**src/rtl/pe_writeback_arbiter.sv**
```systemverilog
// ---------------------------------------------------------------------------
// pe_writeback_arbiter
//
// Shares the single write port of the output-feature-map SRAM between the
// NUM_LINES output lines of the PE array. Each line delivers one output plane
// of size_out*size_out results. At most one line is granted per cycle, chosen
// round-robin. The granted word is written at the plane-relative address
// line*plane + count[line]. When every line has delivered its full plane, a
// one-cycle done pulse is raised.
//
// Ports
//   clk          : clock, all logic on the rising edge
//   reset        : synchronous, active-low reset
//   start        : one-cycle pulse that begins a pass (honoured only in IDLE)
//   size_out     : output map width, captured on an accepted start
//   line_valid   : per-line "result available"
//   line_data    : line i result at [i*DATA_WIDTH +: DATA_WIDTH]
//   line_ready   : combinational one-hot grant; a transfer is valid & ready
//   sram_stall   : SRAM cannot take a write this cycle (suppresses all grants)
//   sram_wr_en   : registered write strobe
//   sram_addr    : registered write address
//   sram_wr_data : registered write data
//   busy         : high while the pass is running
//   done         : one-cycle pulse when the pass completes
// ---------------------------------------------------------------------------
module pe_writeback_arbiter #(
    parameter int NUM_LINES  = 6,
    parameter int DATA_WIDTH = 16,
    parameter int ADDR_WIDTH = 16
) (
    input  logic                            clk,
    input  logic                            reset,
    input  logic                            start,
    input  logic [7:0]                      size_out,
    input  logic [NUM_LINES-1:0]            line_valid,
    input  logic [NUM_LINES*DATA_WIDTH-1:0] line_data,
    output logic [NUM_LINES-1:0]            line_ready,
    input  logic                            sram_stall,
    output logic                            sram_wr_en,
    output logic [ADDR_WIDTH-1:0]           sram_addr,
    output logic [DATA_WIDTH-1:0]           sram_wr_data,
    output logic                            busy,
    output logic                            done
);

    localparam int IDX_W = (NUM_LINES > 1) ? $clog2(NUM_LINES) : 1;
    localparam logic [IDX_W-1:0] LAST_IDX = IDX_W'(NUM_LINES - 1);

    typedef enum logic [1:0] {
        ST_IDLE = 2'd0,
        ST_RUN  = 2'd1,
        ST_DONE = 2'd2
    } state_t;

    state_t                  state_reg;
    logic [15:0]             plane_reg;
    logic [15:0]             count_reg [NUM_LINES];
    logic [IDX_W-1:0]        rr_reg;
    logic                    wr_en_reg;
    logic [ADDR_WIDTH-1:0]   addr_reg;
    logic [DATA_WIDTH-1:0]   wr_data_reg;
    logic                    busy_reg;
    logic                    done_reg;

    // Per-line views of the packed data bus and per-line status.
    logic [DATA_WIDTH-1:0]   data_lane [NUM_LINES];
    logic [NUM_LINES-1:0]    line_fin;
    logic [NUM_LINES-1:0]    eligible;
    logic                    all_fin;

    genvar gi;
    generate
        for (gi = 0; gi < NUM_LINES; gi++) begin : g_line
            assign data_lane[gi] = line_data[gi*DATA_WIDTH +: DATA_WIDTH];
            assign line_fin[gi]  = (count_reg[gi] == plane_reg);
            // A finished line is never eligible, so its valid is ignored.
            assign eligible[gi]  = (state_reg == ST_RUN) && line_valid[gi]
                                   && (count_reg[gi] < plane_reg) && !sram_stall;
        end
    endgenerate

    assign all_fin = &line_fin;

    // -----------------------------------------------------------------------
    // Round-robin grant: scan from rr_reg upward, wrapping at NUM_LINES, and
    // take the first eligible line.
    // -----------------------------------------------------------------------
    logic [NUM_LINES-1:0]    grant_vec;
    logic                    grant_any;
    logic [IDX_W-1:0]        grant_idx;

    always_comb begin
        int               idx;
        logic [IDX_W-1:0] cand;
        grant_vec = '0;
        grant_any = 1'b0;
        grant_idx = '0;
        idx       = 0;
        cand      = '0;
        for (int k = 0; k < NUM_LINES; k++) begin
            idx = int'(rr_reg) + k;
            if (idx >= NUM_LINES) begin
                idx = idx - NUM_LINES;
            end
            cand = IDX_W'(idx);
            if (!grant_any && eligible[cand]) begin
                grant_any = 1'b1;
                grant_idx = cand;
            end
        end
        if (grant_any) begin
            grant_vec[grant_idx] = 1'b1;
        end
    end

    assign line_ready = grant_vec;

    // -----------------------------------------------------------------------
    // Write address / data / pointer for the granted line.
    // The product is formed in 32 bits and then truncated, so an oversized
    // configuration simply wraps the address.
    // -----------------------------------------------------------------------
    logic [15:0]             count_sel;
    logic [31:0]             addr_wide;
    logic [ADDR_WIDTH-1:0]   addr_next;
    logic [DATA_WIDTH-1:0]   data_next;
    logic [IDX_W-1:0]        rr_next;

    always_comb begin
        count_sel = count_reg[grant_idx];
        addr_wide = (32'(grant_idx) * 32'(plane_reg)) + 32'(count_sel);
        addr_next = ADDR_WIDTH'(addr_wide);
        data_next = data_lane[grant_idx];
        rr_next   = (grant_idx == LAST_IDX) ? '0 : grant_idx + 1'b1;
    end

    // -----------------------------------------------------------------------
    // Control FSM and registered outputs.
    // -----------------------------------------------------------------------
    always_ff @(posedge clk) begin
        if (!reset) begin
            state_reg   <= ST_IDLE;
            plane_reg   <= '0;
            rr_reg      <= '0;
            wr_en_reg   <= 1'b0;
            addr_reg    <= '0;
            wr_data_reg <= '0;
            busy_reg    <= 1'b0;
            done_reg    <= 1'b0;
            for (int i = 0; i < NUM_LINES; i++) begin
                count_reg[i] <= '0;
            end
        end else begin
            // Strobes default low; address and data hold between writes.
            wr_en_reg <= 1'b0;
            done_reg  <= 1'b0;

            case (state_reg)
                ST_IDLE: begin
                    if (start) begin
                        plane_reg <= 16'(size_out) * 16'(size_out);
                        rr_reg    <= '0;
                        for (int i = 0; i < NUM_LINES; i++) begin
                            count_reg[i] <= '0;
                        end
                        if (size_out == 8'd0) begin
                            // Empty plane: nothing to write, finish at once.
                            state_reg <= ST_DONE;
                            done_reg  <= 1'b1;
                            busy_reg  <= 1'b0;
                        end else begin
                            state_reg <= ST_RUN;
                            busy_reg  <= 1'b1;
                        end
                    end
                end

                ST_RUN: begin
                    if (all_fin) begin
                        // Counters were bumped by the last transfer on the
                        // previous edge, so completion lands one cycle later.
                        state_reg <= ST_DONE;
                        done_reg  <= 1'b1;
                        busy_reg  <= 1'b0;
                    end else if (grant_any) begin
                        // grant_any already implies line_valid & line_ready.
                        wr_en_reg            <= 1'b1;
                        addr_reg             <= addr_next;
                        wr_data_reg          <= data_next;
                        count_reg[grant_idx] <= count_sel + 16'd1;
                        rr_reg               <= rr_next;
                    end
                end

                ST_DONE: begin
                    state_reg <= ST_IDLE;
                end

                default: begin
                    state_reg <= ST_IDLE;
                    busy_reg  <= 1'b0;
                end
            endcase
        end
    end

    assign sram_wr_en   = wr_en_reg;
    assign sram_addr    = addr_reg;
    assign sram_wr_data = wr_data_reg;
    assign busy         = busy_reg;
    assign done         = done_reg;

endmodule

```
**config.mk**
```make
export PLATFORM = ihp-sg13g2
export DESIGN_NAME = pe_writeback_arbiter
export DESIGN_NICKNAME = d
export VERILOG_FILES = /design/src/rtl/pe_writeback_arbiter.sv
export SDC_FILE = /design/constraint.sdc
export NUM_CORES = 1
export LEC_CHECK = 0
export BUFFER_PORTS_ARGS = -buffer_cell sg13g2_buf_2
export CAP_MARGIN = 20
export CORE_MARGIN = 17
export CORE_UTILIZATION = 25
export CTS_BUF_LIST = sg13g2_buf_4 sg13g2_buf_8
export CTS_CLUSTER_DIAMETER = 50
export DETAILED_ROUTE_END_ITERATION = 8
export GPL_TIMING_DRIVEN = 0
export PLACE_DENSITY = 0.49
export SYNTH_ARGS = -nofsm -noshare
export SYNTH_HDL_FRONTEND = slang
export SYNTH_SLANG_ARGS = --single-unit
```
**constraint.sdc**
```tcl
create_clock -name clk -period 4.4 [get_ports clk]
set_clock_uncertainty 0.2 [all_clocks]
set_input_delay 0.44 -clock clk [delete_from_list [all_inputs] [get_ports clk]]
set_output_delay 0.44 -clock clk [all_outputs]
set_load 0.01 [all_outputs]
```
==> results of run 1 <==
## stage by stage
stage | power (mW) | TNS, ns | instances
5_1_grt | 10.8 | -24.92 | 2753
3_5_place_dp | 7.46 | -273.80 | 2457
2_1_floorplan | 5.70 | 0 | 2193
3_3_place_gp | 7.15 | -51.87 | 2339
6_report | 10.3 | -8.61 | 2753
4_1_cts | 9.86 | -6.44 | 2757
## cells by family after synthesis
family | after synthesis | synth area share, %
other | 1 | 0.0269
multiplexers | 95 | 8.47
AO/OA/AOI/OAI | 488 | 18.2
XOR/XNOR | 131 | 7.05
flip-flops | 151 | 27.4
AND/OR/NAND/NOR | 813 | 26.6
buffers and inverters | 364 | 12.2
## worst max-delay path by stage
stage	end	cells past startpoint	slack [ns]	from
after floorplan	count_reg[1][15]	32	0.29	line_valid[4]
after global placement	count_reg[2][15]	28	-0.86	plane_reg[3]
after detailed placement	count_reg[2][13]	37	-3.09	plane_reg[13]
after CTS	sram_addr[15]	43	-0.31	plane_reg[13]
after global routing	sram_addr[13]	44	-0.77	plane_reg[13]
final	sram_addr[9]	43	-0.46	plane_reg[7]
## power groups by stage
stage	Clock [mW]	Sequential (mW)	Combinational (mW)
after floorplan	0	2.25	3.45
after global placement	0	2.26	4.90
after detailed placement	0	2.26	5.20
after CTS	1.31	2.24	6.31
after global routing	1.38	2.26	7.17
final	1.31	2.24	6.72
## critical path, delay by kind of cell (launching register included)
family / cells / cell delay, ns
buf+inv: 23 / 1.81
compound gates: 11 / 1.67
simple gates: 7 / 0.64
xor+xnor: 2 / 0.21
flops: 1 / 0.19
## routing by layer
metal   vias up  track usage [%]  part of all wire (%)
Metal1     8413                -                     -
Metal2     8199             21.4                    49
Metal3      735             14.9                    45
Metal4       24            0.266                   5.4
Metal5        -                0                  0.26
## cells in the mapped netlist (all sizes together) (39+ instances only)
| master | n | area [um^2] |
|---|---|---|
| nor2 | 144 | 1060 |
| nand3 | 147 | 1330 |
| nand2b | 90 | 822 |
| xnor2 | 93 | 1350 |
| nand2 | 191 | 1390 |
| a21oi | 139 | 1300 |
| o21ai | 211 | 1910 |
| nor2b | 55 | 513 |
| a221oi | 39 | 566 |
| a22oi | 65 | 705 |
| buf | 271 | 2770 |
| inv | 93 | 532 |
| dfrbpq | 151 | 7400 |
| mux2 | 67 | 1220 |
## layout make-up
class / instances / area [um^2] / share of cell area [%]
multi-input combinational: 1527 / 16600 / 47.1
sequential: 151 / 7400 / 21.0
timing repair buffer: 521 / 5290 / 15.0
buffer: 252 / 3110 / 8.82
clock buffer: 49 / 1160 / 3.28
tie: 151 / 1100 / 3.11
inverter: 93 / 564 / 1.60
clock inverter: 9 / 49.0 / 0.139
## timing repair
item	4_1_cts	5_1_grt
setup buffers	279	31
endpoints found under the hold margin	0	0
endpoints found under the setup margin	136	126
gates resized for setup	245	90
pin swaps	132	65
==> summary.md, run 1 <==
| Metric | Value |
|---|---|
| Sink Count | `roughly 150` |
| R2R Path End | `sram_addr[9]` |
| Unrepaired setup endpoints after global routing | `true` |
| Cts bufs inserted | `around 50` |
| Clock buffer depth | `3` |
| Reg2Reg Depth | `43` |
| Cells after Synth | `2043` |
| Initial Util | `about a quarter` |
| Leak | `between 4000 and 5000 nW` |
| Slew headroom | `slightly above 80%` |
| First-pass GRT wire length | `roughly 130 mm` |
| Register clock-pin slew on the reported worst setup and hold paths | `~0.03 ns` |
| Io pins | `about 160` |
| Via density | `6.31` |
| Number of global-route vias before repair | `17200` |
| R2R setup slack | `-0.46 ns` |
| Status | `complete, but fails checks` |
| Internal | `~6.3 mW` |
| Worst Hold End | `sram_wr_data[14]` |
| Net Switching | `3.98 mW` |
| Top cell by count, worst path | `buf_1` |
| Max-slew violations | `0` |
| # Taps | `0` |
| Synth-to-Final Area Change | `30.7%` |
| Sequential-to-total area share from yosys stat | `a little over a quarter` |
| WL Metal4 | `approximately 5.0 mm` |
| Die Wd | `363 um` |
| Final HPWL DP | `about 74 mm` |
| Core Region | `between 0.1 and 0.15 mm^2` |
| Cell area after synthesis | `roughly 0.027 mm^2` |
| DRC errors left | `0` |
| GP Congestion | `a little over 0.5` |
| Via Count | `17400` |
| Max-fanout violation count | `1` |
| Arr. time, crit path | `just under 5 ns` |
| Post-Route WL | `92.4 mm` |
| Routed len/inst | `roughly 34 um` |
| Commonest non-fill, non-tap cell in the layout | `buf_1` |
| Worst setup EP type | `register` |
| R2r startpoint | `plane_reg[7]` |
| Worst setup path class | `reg -> reg` |
| Post-place setup slack | `-3.09 ns` |
| Clock Latency Late Sink | `around 0.32 ns` |
| Final hold slack | `0.0923 ns` |
| Net Sw Frac | `38.8%` |
| TritonCTS clock tree | `built` |
| Rows | `between 80 and 90` |
| FMAX | `approximately 0.2 GHz` |
| WL Metal2 | `~46 mm` |
| Routed Antenna Nets | `0` |
| Synth cell types | `44` |
| Sequential Power Share | `around 22%` |
| Crit Path Max Fanout | `5` |
| Initial DRC count | `1207` |
| Share of post-route cells with drive strength above 1 | `roughly a fifth` |
| Fillcell total | `7191` |
| Die H | `around 360 um` |
| Worst Path Required | `about 4.4 ns` |
| Initial antenna violation count | `0` |
| Max incr delay on CP | `roughly 0.40 ns` |
| Fin crit share | `110%` |
| Hold depth | `2` |
| Synth warn | `3` |
| Commonest cells after routing, fill and taps aside | `buf_1, buf_2, o21ai_1` |
| Clock share of power | `between 10% and 20%` |
| Final hold viol count | `0` |
| Synth Register Bits | `between 150 and 200` |
| PwrDens | `around 290 mW/mm^2` |
| Peak supply drop | `7.72 mV` |
| Remaining Overflow, GRT | `0` |
| Post-layout minimum cycle time | `4.86 ns` |
| Core Util, Final | `between 30 and 40%` |
| DRT Pass-1 Iters | `5` |
| Metal3 Routed Length | `about 41 mm` |
| Final net count | `2860` |
| Final setup viols | `51` |
| Gr usage total | `between 8 and 9%` |
| Hold Path Class | `reg -> reg` |
| Hold_buf cts | `0` |
| Startpoint types | `register` |
| Ys flop type | `dfrbpq_1` |
| Diodes inserted | `0` |
| Worst hold start | `sram_wr_data[14]` |
| Finished Cell Area | `roughly 0.035 mm^2` |
| Largest register FFs | `96` |
| Fin worst setup slack | `-0.459 ns` |
| Port Buf Inserts | `146` |
| Largest net degree at the start of global routing | `17` |
| Comb pwr share | `about two thirds` |
| Syn_area_per_cell | `13.2 um^2` |
| Post-DP Area | `approximately 0.030 mm^2` |
| Max-Cap Viols | `0` |
| Failing checks | `max-fanout violations, negative setup slack` |
| # H-tree levels | `5` |
| Slowest cell on the critical path | `a221oi_1` |
| Root Buffer | `buf_8` |
| Worst Tran Pin Value | `0.459 ns` |
| Die area | `between 0.1 and 0.15 mm^2` |
(Power assumes the default switching activity.)
==> inputs of run 2 (changes only) <==
- clock period: 4.4 -> 5.04 ns (I/O delays scaled with it)
==> run 2 against run 1 <==
The flow finishes with violations (max-fanout violations). Critical path depth shrank 6. Count of clock-buffer cells in the layout unchanged. Via count is 1.6% lower. Critical path type unchanged. Critical endpoint is now sram_addr[13]. Largest cell class unchanged. Largest power group unchanged. Highest routed layer unchanged.
==> summary.md, run 2 (same netlist as run 1, synthesis figures left out) <==
| Metric | Value |
|---|---|
| Largest net degree at the start of global routing | `17 (unchanged)` |
| Peak supply drop | `4.05 mV (-48%)` |
| Io pins | `155 (unchanged)` |
| Startpoint types | `register` |
| Worst hold start | `sram_addr[5]` |
| Net Switching | `3.38 mW (-15%)` |
| Worst Tran Pin Value | `0.487 ns (+0.0279 ns)` |
| Share of post-route cells with drive strength above 1 | `18.3% (-1.4 points)` |
| Initial Util | `25.3% (unchanged)` |
| Port Buf Inserts | `146 (unchanged)` |
| Routed Antenna Nets | `0 (unchanged)` |
| Commonest cells after routing, fill and taps aside | `buf_1, o21ai_1, buf_2` |
| Max incr delay on CP | `0.26 ns (-0.14 ns)` |
| Metal3 Routed Length | `41.3 mm (-0.41%)` |
| Number of global-route vias before repair | `16700 (-2.9%)` |
| Max-slew violations | `0 (unchanged)` |
| Commonest non-fill, non-tap cell in the layout | `buf_1` |
| Die Wd | `363 um (unchanged)` |
| Internal | `5.12 mW (-19%)` |
| Root Buffer | `buf_8` |
| WL Metal4 | `4.77 mm (-5.2%)` |
| Final net count | `2797 (-2.2%)` |
| Slowest cell on the critical path | `nor4_2` |
| R2r startpoint | `plane_reg[13]` |
| Fin crit share | `97.1% (-13 points)` |
| DRT Pass-1 Iters | `5 (unchanged)` |
| First-pass GRT wire length | `130 mm (-2.8%)` |
| TritonCTS clock tree | `built` |
| Hold Path Class | `reg -> reg` |
| Fillcell total | `7255 (+0.89%)` |
| Cts bufs inserted | `49 (unchanged)` |
| Top cell by count, worst path | `buf_2` |
| Max-fanout violation count | `1 (unchanged)` |
| Clock Latency Late Sink | `0.32 ns (about the same)` |
| Worst Path Required | `5.03 ns (+0.64 ns)` |
| Sequential Power Share | `23.0% (+1.2 points)` |
| Gr usage total | `8.75% (-0.22 points)` |
| # Taps | `0 (unchanged)` |
| Clock share of power | `13.4% (+0.7 points)` |
| Final HPWL DP | `74.0 mm (unchanged)` |
| Die area | `0.131 mm^2 (unchanged)` |
| Synth-to-Final Area Change | `26.9%` |
| Crit path launch | `plane_reg[13]` |
| DRC errors left | `0 (unchanged)` |
| Worst setup path class | `reg -> reg` |
| Core Region | `0.107 mm^2 (unchanged)` |
| Routed len/inst | `33.8 um (+0.87%)` |
| Net Sw Frac | `39.7% (+0.95 points)` |
| Register clock-pin slew on the reported worst setup and hold paths | `0.03 ns (about the same)` |
| Via density | `6.35 (+0.69%)` |
| Total chip power | `8.50 mW (-17%)` |
| Slew headroom | `80.6% (-1.1 points)` |
| # H-tree levels | `5 (unchanged)` |
| Top layer in use | `Metal5` |
| Worst setup EP type | `register` |
| PwrDens | `248 mW/mm^2 (-15%)` |
| Crit Path Max Fanout | `8 (+3)` |
| Final hold viol count | `0 (unchanged)` |
| Largest register FFs | `96 (unchanged)` |
| Final hold slack | `0.0892 ns (-0.00309 ns)` |
| Die H | `363 um (unchanged)` |
| WL Metal2 | `44.8 mm (-2.0%)` |
| Remaining Overflow, GRT | `0 (unchanged)` |
| Clock buffer depth | `3 (unchanged)` |
| Via Count | `17100 (-1.6%)` |
| Comb pwr share | `63.6% (-1.8 points)` |
| Final setup viols | `0 (-100%)` |
| Initial DRC count | `1251 (+3.6%)` |
| Diodes inserted | `0 (unchanged)` |
| Rows | `86 (unchanged)` |
| Status | `complete, but fails checks` |
| Leak | `4690 nW (+0.92%)` |
| Post-Route WL | `91.0 mm (-1.4%)` |
| Sink Count | `151 (unchanged)` |
| Initial antenna violation count | `0 (unchanged)` |
| Arr. time, crit path | `4.88 ns (+0.03 ns)` |
| GP Congestion | `0.507 (unchanged)` |
| Post-layout minimum cycle time | `4.90 ns (+0.0373 ns)` |
| Max-Cap Viols | `0 (unchanged)` |
| FMAX | `0.204 GHz (-0.76%)` |
| R2R setup slack | `0.14 ns (+0.60 ns)` |
| Unrepaired setup endpoints after global routing | `true` |
| Failing checks | `max-fanout violations` |
[run 2: through the flow]
| step | setup slack (ns) | cell area [um^2] | utilization, % | std cells | TNS [ns] |
|---|---|---|---|---|---|
| after floorplan | 0.864 | 28100 | - | 2193 | 0 |
| after global placement | -0.239 | 29400 | 27.6 | 2339 | -4.64 |
| after detailed placement | -2.45 | 30300 | 28.4 | 2457 | -188.82 |
| after CTS | -0.0191 | 33000 | 31.0 | 2650 | -0.0376 |
| after global routing | -0.161 | 34200 | 32.1 | 2690 | -0.937 |
| final | 0.144 | 34200 | 32.1 | 2690 | 0 |
[run 2: routing by layer]
metal,up-vias,GRT usage (%)
Metal2,8072,20.5
Metal1,8286,-
Metal3,703,14.7
Metal4,30,0.343
Metal5,-,0
[run 2: power groups by stage]
stage                     clock [mW]  sequential, mW  combinational, mW
final                           1.14            1.96               5.40
after global placement             0            1.97               4.28
after CTS                       1.14            1.96               4.84
after global routing            1.20            1.97               5.78
after floorplan                    0            1.97               3.01
after detailed placement           0            1.97               4.54
[run 2: area by class of cell]
cell class | count | area (um^2) | share of cell area, %
Buffer | 251 | 2720 | 7.95
Clock buffer | 49 | 1160 | 3.38
Clock inverter | 9 | 49.0 | 0.143
Inverter | 93 | 546 | 1.59
Multi-Input combinational cell | 1527 | 16600 | 48.5
Sequential cell | 151 | 7410 | 21.6
Tie cell | 151 | 1100 | 3.20
Timing Repair Buffer | 459 | 4640 | 13.6
[run 2: repair_timing]
item / CTS / global route
pin swaps: 65 / 107
resized for setup: 110 / 152
setup buffers: 147 / 81
setup endpoints to repair: 125 / 98
hold buffers: 0 / 0
[run 2: worst paths after layout]
check | end | depth (start not counted)
setup reg to reg | sram_addr[13] | 37
setup / recovery | sram_addr[13] | 37
hold / removal | sram_addr[5] | 2
hold reg to reg | sram_addr[5] | 2
[run 2: worst max-delay path, delay by kind of cell, from the launching register on]
kind | cells | cell delay (ns)
compound gates | 11 | 1.26
buf+inv | 13 | 1.29
mux | 3 | 0.54
flops | 1 | 0.22
simple gates | 10 | 1.25
==> inputs of run 3 (changes only) <==
- CORE_ASPECT_RATIO: not set -> 0.7
- CORE_MARGIN: 17 -> 25
==> run 3 against run 2 <==
The flow finishes with violations (max-fanout violations, negative setup slack). Global-route usage is 0.34 points lower. Utilization is 0.25 points lower. Sequential cell count is the same. Non-clock buffer count shrank 33. Power up 1.5%. Worst hold slack improved by 0.0019 ns. Critical path depth up 1. Clock power about the same. Critical path type unchanged.
==> summary.md, run 3 (same netlist as run 1, synthesis figures left out) <==
| Metric | Value |
|---|---|
| Slew headroom | `81.3% (+0.75 points)` |
| Net Switching | `3.50 mW (+3.6%)` |
| Share of post-route cells with drive strength above 1 | `18.3% (+0.076 points)` |
| Clock share of power | `13.5% (about the same)` |
| Post-place setup slack | `-2.57 ns (-0.114 ns)` |
| Failing checks | `max-fanout violations, negative setup slack` |
| Die Wd | `443 um (+22%)` |
| Port Buf Inserts | `146 (unchanged)` |
| Worst Path Required | `5.04 ns (about the same)` |
| First-pass GRT wire length | `135 mm (+4.0%)` |
| Via density | `6.31 (-0.72%)` |
| Remaining Overflow, GRT | `0 (unchanged)` |
| Largest register FFs | `96 (unchanged)` |
| Commonest non-fill, non-tap cell in the layout | `buf_1` |
| WL Metal2 | `42.4 mm (-5.3%)` |
| Final net count | `2764 (-1.2%)` |
| Sequential Power Share | `22.7% (-0.3 points)` |
| Synth-to-Final Area Change | `26.1%` |
| # H-tree levels | `5 (unchanged)` |
| Routed Antenna Nets | `0 (unchanged)` |
| Fin worst setup slack | `-0.0318 ns (-0.176 ns)` |
| Top cell by count, worst path | `buf_8` |
| TritonCTS clock tree | `built` |
| Number of global-route vias before repair | `16800 (+0.71%)` |
| WL Metal4 | `3.90 mm (-18%)` |
| Register clock-pin slew on the reported worst setup and hold paths | `0.03 ns (about the same)` |
| Max-slew violations | `0 (unchanged)` |
| Commonest cells after routing, fill and taps aside | `buf_1, o21ai_1, buf_2` |
| # Taps | `0 (unchanged)` |
| Rows | `72 (-16%)` |
| GP Congestion | `0.514 (+1.4%)` |
| Hold Path Class | `reg -> reg` |
| Metal3 Routed Length | `48.9 mm (+19%)` |
| Io pins | `155 (unchanged)` |
| Initial antenna violation count | `0 (unchanged)` |
| Cts bufs inserted | `49 (unchanged)` |
| Core Region | `0.107 mm^2 (+0.15%)` |
| Diodes inserted | `0 (unchanged)` |
| Sink Count | `151 (unchanged)` |
| Net Sw Frac | `40.6% (+0.82 points)` |
| Leak | `4700 nW (+0.40%)` |
| Max incr delay on CP | `0.27 ns (about the same)` |
| Core Util, Final | `31.9% (-0.25 points)` |
| Die area | `0.144 mm^2 (+9.4%)` |
| Worst setup path class | `reg -> reg` |
| Hold_buf cts | `0 (unchanged)` |
| Max-Cap Viols | `0 (unchanged)` |
| DRC errors left | `0 (unchanged)` |
| Via Count | `16800 (-1.9%)` |
| Gr usage total | `8.41% (-0.34 points)` |
| Post-Route WL | `96.7 mm (+6.2%)` |
| Initial DRC count | `1259 (+0.64%)` |
| DRT Pass-1 Iters | `5 (unchanged)` |
| Final setup viols | `2 (+2)` |
| Final hold viol count | `0 (unchanged)` |
| PwrDens | `254 mW/mm^2 (+2.1%)` |
| Top layer in use | `Metal5` |
| Worst setup EP type | `register` |
| Routed len/inst | `36.4 um (+7.5%)` |
| Crit Path Max Fanout | `8 (unchanged)` |
| Comb pwr share | `63.7% (about the same)` |
| FMAX | `0.197 GHz (-3.5%)` |
| Root Buffer | `buf_8` |
| Clock Latency Late Sink | `0.33 ns (about the same)` |
| Fin crit share | `101% (+3.5 points)` |
| Post-layout minimum cycle time | `5.07 ns (+0.176 ns)` |
| Status | `complete, but fails checks` |
| Die H | `325 um (-10%)` |
| Slowest cell on the critical path | `a22oi_1` |
| Largest net degree at the start of global routing | `17 (unchanged)` |
| Unrepaired setup endpoints after global routing | `true` |
| Worst Tran Pin Value | `0.468 ns (-0.0188 ns)` |
| Final HPWL DP | `79.0 mm (+6.7%)` |
| Arr. time, crit path | `5.08 ns (+0.20 ns)` |
| Startpoint types | `register` |
| Clock buffer depth | `3 (unchanged)` |
| Peak supply drop | `5.44 mV (+34%)` |
| Initial Util | `25.3% (-0.037 points)` |
| Max-fanout violation count | `1 (unchanged)` |
| Internal | `5.12 mW (about the same)` |
[run 3: power groups by stage]
stage | Sequential, mW | Clock, mW | Combinational (mW)
floorplan | 1.97 | 0 | 3.01
global route | 1.97 | 1.22 | 5.84
detailed placement | 1.97 | 0 | 4.59
global placement | 1.97 | 0 | 4.27
CTS | 1.96 | 1.17 | 5.03
finish | 1.96 | 1.17 | 5.50
[run 3: cell type report]
type | count | area (um^2)
multi-input combinational | 1527 | 16600
buffer | 258 | 2880
clock buffer | 49 | 1160
inverter | 93 | 559
clock inverter | 9 | 49.0
timing repair buffer | 419 | 4300
tie | 151 | 1100
sequential | 151 | 7410
fill | 7309 | 72700
[run 3: critical path, delay by kind of cell, from the launching register on]
kind	cells	cell delay [ns]
buffers and inverters	17	1.59
AOI/OAI and AO/OA	10	1.56
and+or+nand+nor	9	1.13
DFF	1	0.19
xor gates and xnor gates	1	0.18
muxes	1	0.13
[run 3: what timing repair did]
action	in CTS	in global routing
pin swaps	46	85
endpoints found under the setup margin	134	89
setup buffers	115	56
resized for setup	117	126
[run 3: worst paths after layout]
check | start | endpoint | slack [ns] | depth (start not counted)
worst max-delay path | plane_reg[3] | sram_addr[14] | -0.03 | 38
worst min-delay path | sram_addr[0] | sram_addr[0] | 0.09 | 2
worst max register to register | plane_reg[3] | sram_addr[14] | -0.03 | 38
worst min register to register | sram_addr[0] | sram_addr[0] | 0.09 | 2
[run 3: per-stage QoR]
step | hold slack (ns) | total power [mW] | std cells | setup TNS (ns) | cell area (um^2)
2_1_floorplan | 0.0747 | 4.98 | 2193 | 0 | 28100
4_1_cts | 0.0930 | 8.15 | 2626 | 0 | 32900
5_1_grt | 0.108 | 9.03 | 2657 | -1.43 | 34000
3_5_place_dp | 0.0869 | 6.56 | 2457 | -203.96 | 30300
6_report | 0.0910 | 8.63 | 2657 | -0.0343 | 34000
3_3_place_gp | 0.0834 | 6.24 | 2339 | -20.77 | 29400
[run 3: per-layer routing]
| layer | vias to the layer above | track usage, % |
|---|---|---|
| Metal5 | - | 0.453 |
| Metal4 | 45 | 0.387 |
| Metal3 | 628 | 15.8 |
| Metal2 | 7856 | 16.9 |
| Metal1 | 8231 | - |
